`src/rtl/timer_countdown_pkg.sv`:
```
// Shared definitions for the microwave cook timer: controller states,
// BCD digit limits and a small digit-validity helper.
package timer_countdown_pkg;

  // Controller states. The state is kept for sequencing and observability;
  // the datapath enables are derived directly from the inputs and the count.
  typedef enum logic [2:0] {
    IDLE  = 3'd0,
    LOAD  = 3'd1,
    RUN   = 3'd2,
    PAUSE = 3'd3,
    DONE  = 3'd4
  } state_t;

  // Largest legal BCD digit; also the wrap value of every "ones" digit.
  localparam logic [3:0] BCD_MAX = 4'd9;

  // Seconds-tens wraps to 5 on a borrow so that x:00 becomes (x-1):59.
  localparam logic [3:0] SEC_TENS_WRAP = 4'd5;

  // True for the keypad codes 0-9; codes 10-15 are not digits.
  function automatic logic is_bcd_digit(input logic [3:0] d);
    return (d <= BCD_MAX);
  endfunction

endpackage

```
`src/rtl/timer_countdown_bcd_down_digit.sv`:
```
// One BCD down-counting digit of the MM:SS register. It can be cleared,
// parallel-loaded (used for the keypad shift) or decremented by one. On a
// decrement from 0 it wraps to WRAP and reports a borrow to the next digit.
module bcd_down_digit
  import timer_countdown_pkg::*;
#(
  parameter logic [3:0] WRAP = BCD_MAX
) (
  input  logic       clk,
  input  logic       resetn,
  input  logic       clr,
  input  logic       load,
  input  logic [3:0] load_val,
  input  logic       dec_in,
  output logic [3:0] q,
  output logic       borrow_out
);

  // Digit register: clear beats load, load beats decrement.
  always_ff @(posedge clk or negedge resetn) begin
    if (!resetn) begin
      q <= 4'd0;
    end else if (clr) begin
      q <= 4'd0;
    end else if (load) begin
      q <= load_val;
    end else if (dec_in) begin
      if (q == 4'd0) begin
        q <= WRAP;
      end else begin
        q <= q - 4'd1;
      end
    end
  end

  // A decrement that finds this digit at zero must borrow from the next one.
  assign borrow_out = dec_in & (q == 4'd0);

endmodule

```
`src/rtl/timer_countdown.sv`:
```
// Microwave cook timer. Keypad digits shift into a four-digit BCD MM:SS
// register while the magnetron is off; while it is on the register counts
// down once per second. timer_done tells the magnetron control to stop.
module timer_countdown
  import timer_countdown_pkg::*;
#(
  parameter int unsigned CLK_PER_SEC = 100
) (
  input  logic       clk,
  input  logic       resetn,
  input  logic       clearn,
  input  logic       key_valid,
  input  logic [3:0] key_digit,
  input  logic       mag_on,
  output logic [3:0] min_tens,
  output logic [3:0] min_ones,
  output logic [3:0] sec_tens,
  output logic [3:0] sec_ones,
  output logic       timer_done
);

  localparam int unsigned PW = $clog2(CLK_PER_SEC);
  localparam logic [PW-1:0] PRESC_LAST = PW'(CLK_PER_SEC - 1);

  state_t        state;
  logic [PW-1:0] presc;

  logic key_accept;
  logic key_load;
  logic count_zero;
  logic count_nz;
  logic last_second;
  logic tick;
  logic next_zero;
  logic digit_clr;

  logic borrow_sec_ones;
  logic borrow_sec_tens;
  logic borrow_min_ones;
  logic borrow_min_tens;

  // A key is only taken with the magnetron off and a real digit on the bus;
  // the clear input overrides it.
  assign key_accept = ~mag_on & key_valid & is_bcd_digit(key_digit);
  assign key_load   = clearn & key_accept;

  assign count_zero  = ({min_tens, min_ones, sec_tens, sec_ones} == 16'h0000);
  assign count_nz    = ~count_zero;
  assign last_second = ({min_tens, min_ones, sec_tens} == 12'h000) &&
                       (sec_ones == 4'd1);

  // The one-second tick fires on the wrap of the prescaler, only while
  // heating with time left, and never in a cycle that is being cleared.
  assign tick = clearn & mag_on & count_nz & (presc == PRESC_LAST);

  // The tick gating already stops the count at 00:00; the top borrow is a
  // guard that forces zero instead of wrapping to 99:59 should it ever occur.
  assign digit_clr = ~clearn | borrow_min_tens;

  // Zero-ness of the count as it will be after this clock edge, so that
  // timer_done can be registered without an extra cycle of latency.
  always_comb begin
    next_zero = count_zero;
    if (!clearn) begin
      next_zero = 1'b1;
    end else if (key_accept) begin
      next_zero = ({min_ones, sec_tens, sec_ones, key_digit} == 16'h0000);
    end else if (tick) begin
      next_zero = last_second;
    end
  end

  bcd_down_digit #(.WRAP(BCD_MAX)) u_sec_ones (
    .clk        (clk),
    .resetn     (resetn),
    .clr        (digit_clr),
    .load       (key_load),
    .load_val   (key_digit),
    .dec_in     (tick),
    .q          (sec_ones),
    .borrow_out (borrow_sec_ones)
  );

  bcd_down_digit #(.WRAP(SEC_TENS_WRAP)) u_sec_tens (
    .clk        (clk),
    .resetn     (resetn),
    .clr        (digit_clr),
    .load       (key_load),
    .load_val   (sec_ones),
    .dec_in     (borrow_sec_ones),
    .q          (sec_tens),
    .borrow_out (borrow_sec_tens)
  );

  bcd_down_digit #(.WRAP(BCD_MAX)) u_min_ones (
    .clk        (clk),
    .resetn     (resetn),
    .clr        (digit_clr),
    .load       (key_load),
    .load_val   (sec_tens),
    .dec_in     (borrow_sec_tens),
    .q          (min_ones),
    .borrow_out (borrow_min_ones)
  );

  bcd_down_digit #(.WRAP(BCD_MAX)) u_min_tens (
    .clk        (clk),
    .resetn     (resetn),
    .clr        (digit_clr),
    .load       (key_load),
    .load_val   (min_ones),
    .dec_in     (borrow_min_ones),
    .q          (min_tens),
    .borrow_out (borrow_min_tens)
  );

  // Prescaler: restarts on clear or a new key, holds while paused so a
  // resume keeps the partial second, and wraps in the cycle it ticks.
  always_ff @(posedge clk or negedge resetn) begin
    if (!resetn) begin
      presc <= '0;
    end else if (!clearn || key_accept) begin
      presc <= '0;
    end else if (mag_on && count_nz) begin
      if (presc == PRESC_LAST) begin
        presc <= '0;
      end else begin
        presc <= presc + 1'b1;
      end
    end
  end

  // Registered done flag, updated on the same edge as the count.
  always_ff @(posedge clk or negedge resetn) begin
    if (!resetn) begin
      timer_done <= 1'b1;
    end else begin
      timer_done <= next_zero;
    end
  end

  // Controller sequencing: entry, running, paused and finished phases.
  always_ff @(posedge clk or negedge resetn) begin
    if (!resetn) begin
      state <= IDLE;
    end else if (!clearn) begin
      state <= IDLE;
    end else begin
      case (state)
        IDLE: begin
          if (key_load) state <= LOAD;
        end
        LOAD: begin
          if (mag_on && count_nz) state <= RUN;
        end
        RUN: begin
          if (next_zero) begin
            state <= DONE;
          end else if (!mag_on) begin
            state <= PAUSE;
          end
        end
        PAUSE: begin
          if (mag_on) state <= RUN;
        end
        DONE: begin
          if (key_load) state <= LOAD;
        end
        default: state <= IDLE;
      endcase
    end
  end

endmodule

```
`config.mk`:
```
export PLATFORM = asap7
export DESIGN_NAME = timer_countdown
export DESIGN_NICKNAME = d
export VERILOG_FILES = /design/src/rtl/timer_countdown_pkg.sv /design/src/rtl/timer_countdown_bcd_down_digit.sv /design/src/rtl/timer_countdown.sv
export SDC_FILE = /design/constraint.sdc
export NUM_CORES = 1
export LEC_CHECK = 0
export ABC_CLOCK_PERIOD_IN_PS = 745
export BUFFER_PORTS_ARGS = -buffer_cell BUFx2_ASAP7_75t_R
export CORE_ASPECT_RATIO = 1.1
export CORE_UTILIZATION = 49
export CORNER = TC
export CTS_BUF_LIST = BUFx8_ASAP7_75t_R
export DETAILED_ROUTE_END_ITERATION = 12
export PLACE_DENSITY = 0.71
export SLEW_MARGIN = 10
export SYNTH_ARGS = -nofsm -noshare
export SYNTH_HDL_FRONTEND = slang
export SYNTH_SLANG_ARGS = --single-unit
```
`constraint.sdc`:
```
# times in ps, capacitances in fF
create_clock -name clk -period 745 [get_ports clk]
set_clock_uncertainty 5 [all_clocks]
set_input_delay 111.75 -clock clk [delete_from_list [all_inputs] [get_ports clk]]
set_output_delay 111.75 -clock clk [all_outputs]
set_load 1 [all_outputs]
```
==> impl_results.md, run 1 <==
- TritonCTS Buffers: 3
- Total of flip-flops plus latches after synthesis: 24
- Hold path depth: 2
- Total die area: about 84 um2
- Antenna diode instance count: 0
- Highest clock rate: just under 3 GHz
- Worst Path Max Fanout: 21
- Minimum period implied by the final worst setup slack: ~340 ps
- Initial Util: 50.7%
- Synth Instances: roughly 200
- Port Buffers: 25
- Final net count: between 200 and 250
- Number of cells on the worst reg-to-reg path: 6
- Final hold violations: 0
- Wirelength, routed: 495 um
- Chip height: 9.52 um
- Sink Count: 24
- CP startpoint kind: primary input
- Routed WL per cell: 1.70 um
- Vias in the first global route: roughly 1700
- Arithmetic-cell share of the synthesized area counting full adders, half adders and majority gates: 0%
- CP Data Arrival Time: roughly 360 ps
- Post-CTS repair timing setup buffer count: 0
- Number of buffers added to fix hold violations after cts: 0
- Clock share of power: between 20% and 30%
- Power Internal: around 73 uW
- Vias per std cell: ~6.8
- Type of the tightest min-delay check: register to register
- Iteration-0 DRC Markers: 39
- R2r setup slk: between 400 and 500 ps
- Global placer's final weighted congestion: around 0.5
- RSZ-0062 raised after global routing: false
- First-pass GRT wire length: roughly 800 um
- Worst hold margin: 63.6 ps
- Detailed placement HPWL: 377 um
- Hold path startpoint: presc[6]
- Bufs on Longest Clock Path: 2
- Clk Tree Root Cell: BUFx8
- Actual slew at the worst max-slew pin: 133 ps
- Final antenna-violating net count: 0
- Setup Crit Path Kind: primary input to register
- M3 wire length: 247 um
- Count of different cell masters after synthesis: 32
- Final worst path period share: a little under half
- Clock transition at path regs: 17 ps
- Setup TNS: 0 ps
- Worst EP required: about 770 ps
- GR Util All Layers: under 10%
- Pin count of the biggest net entering global routing: 25
- Number of ports placed on the die boundary: 26
- Number of warnings issued by yosys: 1
- Part of the Yosys area used for sequential elements: 36.2%
- Die outline width: a little under 9 um
- Xor and xnor area share after synthesis: less than 1%
- Number of cells after detailed placement: ~290
- Dominant combinational cell family by area after synthesis: simple AND/OR/NAND/NOR gates
- Fraction of power consumed by sequential logic: ~34%
- Reg2reg end: u_sec_tens.q[1]
- Filler cells: between 200 and 300
- Share of final-layout standard cells stronger than drive strength 1: between 20% and 30%
- Number of standard cells in the layout, taps in and fillers out: approximately 290
- Hold Path Sink: presc[6]
- Dpl cell area: around 29 um2
- Logic pwr share: between 30% and 40%
- Post-cts resize count: 0
- Count of endpoints failing setup in the final report: 0
- Pwr Density: ~4000 nW/um2
- H-Tree Depth: 1
- Leakage Power: 19.7 nW
- Area fraction in compound gates after synthesis: approximately a quarter
- Netlist area before placement: approximately 25 um2
- Post-detailed-route DRC marker count: 0
- Insertion delay of the later-clocked pin in the worst-skew pair: approximately 46 ps
- Total core area: roughly 50 um2
- Worst max-slew margin expressed relative to the limit: 58.5%
- Net switching share of the total power: between 30% and 40%
- Share of synthesized cell area in and, or, nand and nor gates: 30.5%
- TritonCTS clock tree: done
- Number of optimization iterations in the first detailed-route pass: 3
- Total overflow reported by the global router: 0
- Worst vdd rail ir drop: ~1.0 mV
- Post-route cell area: around 29 um2
- Mean area per synthesized cell: 0.128 um2
- Endpoint kind of the worst setup timing path: register
- Count of final max-slew check failures: 0
- Net Sw Power: between 40 and 50 uW
- Cell type with the highest aggregate area in the netlist: DFFASRHQNx1
- WL M2: about 180 um
- Ranking of synthesized cells by area: DFFASRHQNx1, AO21x1, AND3x1, AND2x2, AND4x1
- Number of rows created at floorplan: 27
- Startpoint of the worst-slack reg-to-reg timing path: u_sec_ones.q[0]
- Wire length on M4: between 50 and 60 um
- Share of Yosys cell area claimed by the top area cell type: 36.2%
- Max_cap viols: 0
- Vias after detailed routing: 1973
- Status: completed
- Area growth syn-to-layout: 16.6%
-- state kept, by name (all words and copies together), names as in the netlist --
signal / count
presc: 7
u_min_tens.q: 4
u_sec_tens.q: 4
u_min_ones.q: 4
u_sec_ones.q: 4
timer_done: 1
-- synthesized netlist by cell type --
library cell and count:
OR5x1 2, AO32x1 5, XOR2x2 1, AOI22x1 1, OAI22x1 2, AO21x1 20, AND2x2 14, BUFx2 7
OA22x2 1, BUFx4f 1, AOI21x1 6, AND3x2 1, OA21x2 2, AND3x1 15, AND4x2 2, AO33x2 1
OA211x2 5, OR2x2 2, OR4x1 2, TIEHIx1 1, OAI21x1 6, BUFx6f 2, NAND2x1 14, AO22x1 1
AO31x2 3, AND4x1 12, INVx1 27, DFFASRHQNx1 24, AND5x2 1, NAND3x1 2, OR3x1 8, NOR2x1 5
-- area by class of cell --
type	instances	area, um2	share of cell area (%)
well taps	54	1.57	5.37
multi-input cells	134	13.9	47.4
clock buffers	4	0.700	2.38
inverters	27	1.18	4.02
repair buffers	25	1.82	6.21
flip-flops and latches	24	9.10	31.0
tie cells	24	1.05	3.58
-- worst max-delay path, stage by stage --
cell     delay, ps
BUFx2           39
INVx1           25
AO31x2          52
AOI21x1         31
AOI21x1         47
AND4x1          37
OR3x1           17
-- cell families after synthesis --
logic type	Yosys count
xor gates and xnor gates	1
other	1
buffers and inverters	37
AOI/OAI and AO/OA	53
DFF	24
and+or+nand+nor	80
-- worst max-delay path by stage --
stage / startpoint / to / slack, ps / depth (start not counted)
5_1_grt: clearn / u_sec_ones.q[0] / 395 / 7
3_3_place_gp: clearn / u_sec_ones.q[0] / 365 / 7
6_report: clearn / u_sec_ones.q[0] / 405 / 7
4_1_cts: clearn / u_sec_ones.q[0] / 408 / 7
2_1_floorplan: u_min_tens.q[0] / presc[4] / 429 / 7
3_5_place_dp: clearn / u_sec_ones.q[0] / 358 / 7
-- cell usage in the layout (no fill, tap or decap), types with 6 or more instances in the layout --
master and instances:
AND2x2 14, AND3x1 15, AND4x1 12, AO21x1 20, AOI21x1 6, BUFx2 25, DFFASRHQNx1 24, INVx1 27
NAND2x1 14, OAI21x1 6, OR3x1 8, TIEHIx1 24
-- power by group through the flow --
stage / registers, mW / clock network [mW] / logic (mW)
floorplan: 0.0378 / 0 / 0.0402
global placement: 0.0402 / 0 / 0.0462
detailed placement: 0.0401 / 0 / 0.0461
CTS: 0.0395 / 0.0306 / 0.0462
global route: 0.0400 / 0.0318 / 0.0486
finish: 0.0395 / 0.0303 / 0.0461
-- routing by layer --
metal	share of wire [%]	global-route usage [%]	up-vias
M6	0	0	0
M1	-	-	755
M4	10	1.92	18
M3	50	15.3	133
M5	2.4	2.14	0
M2	37	16.6	1067
M7	0	0	-
-- stage by stage --
stage          power [mW]  setup slack [ps]  utilization [%]
2_1_floorplan      0.0780               429                -
3_3_place_gp       0.0864               365             57.8
3_5_place_dp       0.0862               358             57.8
4_1_cts             0.116               408             59.2
5_1_grt             0.120               395             59.2
6_report            0.116               405             59.2
Power figures use the tool's default switching activity.
==> run 2, diff against run 1 <==
Settings changed: ABC_CLOCK_PERIOD_IN_PS 745 to 330.
Clock period 745 ps to 330 ps, I/O delays scaled along.
==> run 2 against run 1 <==
Critical path depth down 1; power up 140%; sequential cell count did not move; worst hold slack lost 52 ps; die area unchanged; critical endpoint is now u_sec_tens.q[1]; largest power group unchanged; highest routed layer unchanged.
==> impl_results.md, run 2 (synthesis gave the netlist of run 1 again) <==
- GR Util All Layers: 7.76% (+0.35 points)
- Count of final max-slew check failures: 0 (unchanged)
- RSZ-0062 raised after global routing: false
- Most common cell after layout, fill and taps aside: INVx1
- Total overflow reported by the global router: 0 (unchanged)
- Iteration-0 DRC Markers: 52 (+33%)
- Worst vdd rail ir drop: 2.40 mV (+130%)
- Routed WL per cell: 1.63 um (-3.7%)
- CP Data Arrival Time: 340 ps (-24 ps)
- Initial Util: 50.7% (unchanged)
- TritonCTS Buffers: 3 (unchanged)
- Startpoint of the worst-slack reg-to-reg timing path: u_sec_ones.q[3]
- Setup TNS: 0 ps (unchanged)
- Clock transition at path regs: 17 ps (about the same)
- Max FFs per register: 7 (unchanged)
- Worst Path Max Fanout: 7 (-67%)
- Post-cts resize count: 0 (unchanged)
- Share of final-layout standard cells stronger than drive strength 1: 31.3% (+5.2 points)
- Sink Count: 24 (unchanged)
- CP startpoint kind: register
- WL M2: 193 um (+5.5%)
- Number of rows created at floorplan: 27 (unchanged)
- Chip height: 9.52 um (unchanged)
- Max_cap viols: 0 (unchanged)
- Number of ports placed on the die boundary: 26 (unchanged)
- Highest-count cells in the layout ignoring fill and taps: INVx1, BUFx2, DFFASRHQNx1, TIEHIx1, AO21x1
- Minimum period implied by the final worst setup slack: just over 300 ps
- TritonCTS clock tree: done
- Post-route cell area: 30.9 um2 (+5.4%)
- Die outline width: 8.83 um (unchanged)
- Status: completed
- Final worst path period share: around 92%
- Pin count of the biggest net entering global routing: 25 (unchanged)
- Critical path origin: u_sec_ones.q[3]
- Setup Crit Path Kind: register to register
- Clk Tree Root Cell: BUFx8
- Number of buffers added to fix hold violations after cts: 0 (unchanged)
- Post-CTS repair timing setup buffer count: 0 (unchanged)
- Endpoint kind of the worst setup timing path: register
- Global placer's final weighted congestion: 0.540 (+7.8%)
- First-pass GRT wire length: 828 um (+3.6%)
- R2r setup slk: 26 ps (-387 ps)
- Antenna diode instance count: 0 (unchanged)
- H-Tree Depth: 1 (unchanged)
- Final antenna-violating net count: 0 (unchanged)
- Number of optimization iterations in the first detailed-route pass: 2 (-1)
- Insertion delay of the later-clocked pin in the worst-skew pair: 46 ps (about the same)
- Number of standard cells in the layout, taps in and fillers out: 310 (+6.2%)
- Post-detailed-route DRC marker count: 0 (unchanged)
- Pwr Density: 8820 nW/um2 (+120%)
- Total core area: 49.6 um2 (unchanged)
- Vias per std cell: 6.58 (-2.6%)
- Bufs on Longest Clock Path: 2 (unchanged)
- Final hold violations: 0 (unchanged)
- Worst slack at placement: 29.5 ps (-329 ps)
- Register bank with the most flops: presc
- Overall power after layout: 273 uW (+140%)
- M3 wire length: 248 um (+0.40%)
- Worst max-slew margin expressed relative to the limit: 66.8% (+8.3 points)
- Dpl cell area: 30.2 um2 (+5.5%)
- Worst hold margin: 12.0 ps (-51.6 ps)
- Port Buffers: 25 (unchanged)
- Final net count: 266 (+7.3%)
- Smallest setup slack after layout: 25.5 ps (-380 ps)
- Count of endpoints failing setup in the final report: 0 (unchanged)
- Highest clock rate: around 3.3 GHz
- Wire length on M4: 46 um (-9.8%)
- Worst EP required: 365 ps (-404 ps)
- Leakage Power: 22.3 nW (+13%)
- Detailed placement HPWL: 393 um (+4.1%)
- Vias in the first global route: 1860 (+6.3%)
- Total die area: 84.0 um2 (unchanged)
- Number of cells after detailed placement: 306 (+6.3%)
- Actual slew at the worst max-slew pin: 106 ps (-26.4 ps)
- Vias after detailed routing: 2040 (+3.4%)
- Utilization after layout: 62.3% (+3.2 points)
- Type of the tightest min-delay check: primary input to asynchronous set/reset pin
- Wirelength, routed: 506 um (+2.2%)
- Area growth syn-to-layout: 22.9%
==> run 2: worst max-delay path, cell delays in order (launching register included) <==
cell         delay (ps)
DFFASRHQNx1          69
AND4x2               48
AND5x2               43
NOR2x1               30
AND3x2               37
OR3x1                30
OA211x2              35
==> run 2: cell type report <==
class / count / area, um2
multi-input combinational: 134 / 13.9
fill: 304 / 18.7
inverter: 27 / 1.18
tap: 54 / 1.57
sequential: 24 / 9.10
timing repair buffer: 43 / 3.40
tie: 24 / 1.05
clock buffer: 4 / 0.700
==> run 2: power by group <==
part           switching, mW  internal, mW  total [mW]
Sequential           0.00726        0.0725      0.0797
Clock                 0.0268        0.0412      0.0679
Combinational         0.0650        0.0600       0.125
Total                 0.0991         0.174       0.273
==> run 2: per-layer routing <==
| metal | vias up | global-route usage (%) | share of wire, % |
|---|---|---|---|
| M7 | - | 0 | 0 |
| M6 | 0 | 0 | 0 |
| M5 | 0 | 2.24 | 3.4 |
| M4 | 18 | 1.92 | 9.1 |
| M3 | 120 | 15.9 | 49 |
| M2 | 1111 | 17.5 | 38 |
| M1 | 791 | - | - |
==> run 2: path summary, 6_finish.rpt <==
check | end | cells after the start
min in group clk | u_sec_tens.q[2] | 4
worst min register to register | presc[6] | 2
worst max-delay path | u_sec_tens.q[1] | 6
worst max register to register | u_sec_tens.q[1] | 6
max in group asynchronous | timer_done | 1
worst min-delay path | u_sec_ones.q[0] | 1
==> run 3, diff against run 2 <==
Settings changed: ABC_AREA from default to 1, PLACE_DENSITY 0.71 to 0.7, SYNTH_HIERARCHICAL from default to 1, SYNTH_MINIMUM_KEEP_SIZE from default to 0.
==> run 3 against run 2 <==
The flow now finishes with violations (setup timing); worst hold slack improved by 1.5 ps; register-to-register slack got worse by 94 ps; via count increased by 21%; synthesized cell count increased by 41%; sequential share of layout area decreased by 9.1 points; count of clock-buffer cells in the layout unchanged; utilization increased by 6.1 points; combinational power decreased by 40%; final cell count increased by 46%; clock power increased by 3.7%; largest cell class unchanged.
==> impl_results.md, run 3 <==
- Clock transition at path regs: 18 ps (about the same)
- Failing checks: setup timing
- Count of different cell masters after synthesis: 27 (-16%)
- CP Cell Sequence: INVx2 -> NOR2x2 -> NAND2x2 -> NOR2x2 -> AOI21x1 -> AND2x2 -> INVx2 -> NOR2x1 -> AND4x1 -> INVx1 -> NOR2x1 -> INVx2 -> BUFx3 -> BUFx3 -> BUFx3 -> AND3x4 -> NAND2x1 -> NAND2x2
- Status: complete, but fails checks
- Number of buffers added to fix hold violations after cts: 0 (unchanged)
- Worst EP required: 366 ps (about the same)
- Ranking of synthesized cells by area: DFFASRHQNx1, OAI21x1, NAND2x1, NOR2x1, AOI21x1
- Vias after detailed routing: 2460 (+21%)
- Total core area: 65.5 um2 (+32%)
- Slowest Stage Delay on Critical Path: 69 ps (about the same)
- Buffer and inverter count on the worst path: 7 (+7)
- Gate family responsible for the most delay along the worst path: simple AND/OR/NAND/NOR gates
- Final antenna-violating net count: 0 (unchanged)
- Pin count of the biggest net entering global routing: 25 (unchanged)
- Final net count: 402 (+51%)
- Highest-count cells in the layout ignoring fill and taps: BUFx3, OAI21x1, NAND2x1, INVx1, NOR2x1
- GR Util All Layers: 7.63% (-0.13 points)
- Routed WL per cell: 1.34 um (-18%)
- Number of cells on the worst reg-to-reg path: 18 (+12)
- Endpoint kind of the worst setup timing path: register
- Count of endpoints failing setup in the final report: 16 (+16)
- Worst hold margin: 13.5 ps (+1.55 ps)
- Number of optimization iterations in the first detailed-route pass: 2 (unchanged)
- Count of final max-slew check failures: 0 (unchanged)
- Cell with the most instances after synthesis: NAND2x1
- Total die area: 105 um2 (+25%)
- Area taken by multi-input logic gates: 20.7 um2 (+48%)
- Highest clock rate: 2.51 GHz (-24%)
- Max_cap viols: 0 (unchanged)
- Post-detailed-route DRC marker count: 0 (unchanged)
- Number of ports placed on the die boundary: 26 (unchanged)
- CP startpoint kind: register
- Final hold violations: 0 (unchanged)
- Vias in the first global route: 2455 (+32%)
- TritonCTS clock tree: done
- Antenna diode instance count: 0 (unchanged)
- Worst slack at placement: -64.6 ps (-94.1 ps)
- Mean area per synthesized cell: 0.121 um2 (-6.1%)
- Filler cells: 388 (+28%)
- Wirelength, routed: 607 um (+20%)
- CP Data Arrival Time: 434 ps (+95 ps)
- Worst path slowest cell: DFFASRHQNx1
- Detailed placement HPWL: 503 um (+28%)
- Port Buffers: 25 (unchanged)
- Utilization after layout: 68.5% (+6.1 points)
- Setup TNS: -1031 ps (-1031 ps)
- Actual slew at the worst max-slew pin: 116 ps (+9.39 ps)
- Register bank with the most flops: presc
- Smallest setup slack after layout: -68.2 ps (-93.7 ps)
- RSZ-0062 raised after global routing: true
- Worst Path Max Fanout: 4 (-3)
- Share of final-layout standard cells stronger than drive strength 1: 45.2% (+14 points)
- Number of rows created at floorplan: 31 (+15%)
- First-pass GRT wire length: 1060 um (+27%)
- Clk Tree Root Cell: BUFx8
- Area growth syn-to-layout: 34.8%
- Final worst path period share: 121% (+28 points)
- Vias per std cell: 5.42 (-18%)
- Most common cell after layout, fill and taps aside: BUFx3
- Type of the tightest min-delay check: primary input to asynchronous set/reset pin
- R2r setup slk: -68 ps (-94 ps)
- Number of warnings issued by yosys: 36 (+35)
- Chip height: 10.6 um (+12%)
- Fraction of registers with async set/reset: 100% (unchanged)
- Sink Count: 24 (unchanged)
- Startpoint of the worst-slack reg-to-reg timing path: u_sec_ones/q[2]
- Share of Yosys cell area claimed by the top area cell type: 27.3% (-8.8 points)
- Synth Instances: 276 (+41%)
- Cell type with the highest aggregate area in the netlist: DFFASRHQNx1
- Reg2reg end: u_min_tens/q[3]
- Part of the Yosys area used for sequential elements: 27.3% (-8.8 points)
- Top post-synthesis cells by count: NAND2x1, INVx1, OAI21x1
- Main flop type after synthesis: DFFASRHQNx1
- Bufs on Longest Clock Path: 2 (unchanged)
- Max FFs per register: 7 (unchanged)
- Leakage Power: 45.9 nW (+110%)
- H-Tree Depth: 1 (unchanged)
- Initial Util: 50.8% (+0.055 points)
- Setup Crit Path Kind: register to register
- Worst max-slew margin expressed relative to the limit: 63.9% (-2.9 points)
- Minimum period implied by the final worst setup slack: 398 ps (+93.7 ps)
- Total of flip-flops plus latches after synthesis: 24 (unchanged)
- Total overflow reported by the global router: 0 (unchanged)
- Die outline width: 9.86 um (+12%)
- Insertion delay of the later-clocked pin in the worst-skew pair: 46 ps (about the same)
- Pwr Density: 4490 nW/um2 (-49%)
- Worst vdd rail ir drop: 1.85 mV (-23%)
- TritonCTS Buffers: 3 (unchanged)
- Iteration-0 DRC Markers: 23 (-56%)
- Netlist area before placement: 33.3 um2 (+32%)
- Global placer's final weighted congestion: 0.552 (+2.3%)
- Seq. cell area: 9.10 um2 (unchanged)
## run 3: cell count changes after synthesis, sizes merged, moves of 6 or more
cell   delta
NAND2    +37
INV      +31
NOR2     +31
OAI21    +29
AND4     -13
AND3     -12
AO21     -12
AOI21    +10
OR3       -7
BUF       -6
## run 3: routing by layer
metal  part of all wire (%)  wire [um]  track usage (%)  up-vias
M4                      3.8         23             1.65       17
M7                        0          0                0        -
M1                        -          -                -     1051
M6                        0          0                0        0
M5                      3.5         21             2.00        0
M2                       40        243             16.3     1339
M3                       52        318             16.8       53
## run 3: area by class of cell
class / count / area share (%)
multi-input cells: 185 / 46.1
flip-flops and latches: 24 / 20.3
repair buffers: 97 / 18.5
inverters: 58 / 7.24
well taps: 62 / 4.03
tie cells: 24 / 2.34
clock buffers: 4 / 1.56
## run 3: logic make-up (layout without fill, tap and decap cells)
group	count (synthesis)	in the layout	share of synthesized area [%]
other	5	24	0.657
flip-flops	24	24	27.3
AND/OR/NAND/NOR	116	116	35.9
XOR/XNOR	5	5	2.41
AO/OA/AOI/OAI	64	64	21.5
buffers and inverters	62	159	12.2
## run 3: per-stage QoR
| step | area, um2 | std cells | total power, mW |
|---|---|---|---|
| after floorplan | 34.5 | 295 | 0.109 |
| after global placement | 43.0 | 443 | 0.129 |
| after detailed placement | 43.0 | 443 | 0.129 |
| after CTS | 44.4 | 451 | 0.200 |
| after global routing | 44.9 | 454 | 0.209 |
| final | 44.9 | 454 | 0.201 |
## run 3: power breakdown
part | internal [mW] | leakage [nW] | switching [mW] | total [mW]
registers | 0.0537 | 3.48 | 0.00189 | 0.0556
clock network | 0.0412 | 0.955 | 0.0292 | 0.0704
logic | 0.0316 | 41.5 | 0.0438 | 0.0754
total | 0.127 | 45.9 | 0.0749 | 0.201
## run 3: repair_timing
item | CTS | global route
setup buffers | 4 | 3
resized for setup | 6 | 3
endpoints found under the setup margin | 16 | 16
pin swaps | 8 | 12
## run 3: worst max-delay path by stage
stage / startpoint / end / slack [ps] / cells after the start
6_report: u_sec_ones/q[2] / u_min_tens/q[3] / -68 / 18
5_1_grt: u_sec_ones/q[2] / u_min_tens/q[3] / -81 / 19
4_1_cts: u_sec_ones/q[2] / u_min_tens/q[3] / -65 / 19
2_1_floorplan: u_sec_tens/q[0] / u_min_ones/q[3] / -123 / 19
3_5_place_dp: u_min_tens/q[1] / u_min_ones/q[3] / -65 / 19
3_3_place_gp: u_sec_ones/q[2] / u_min_tens/q[2] / -61 / 18
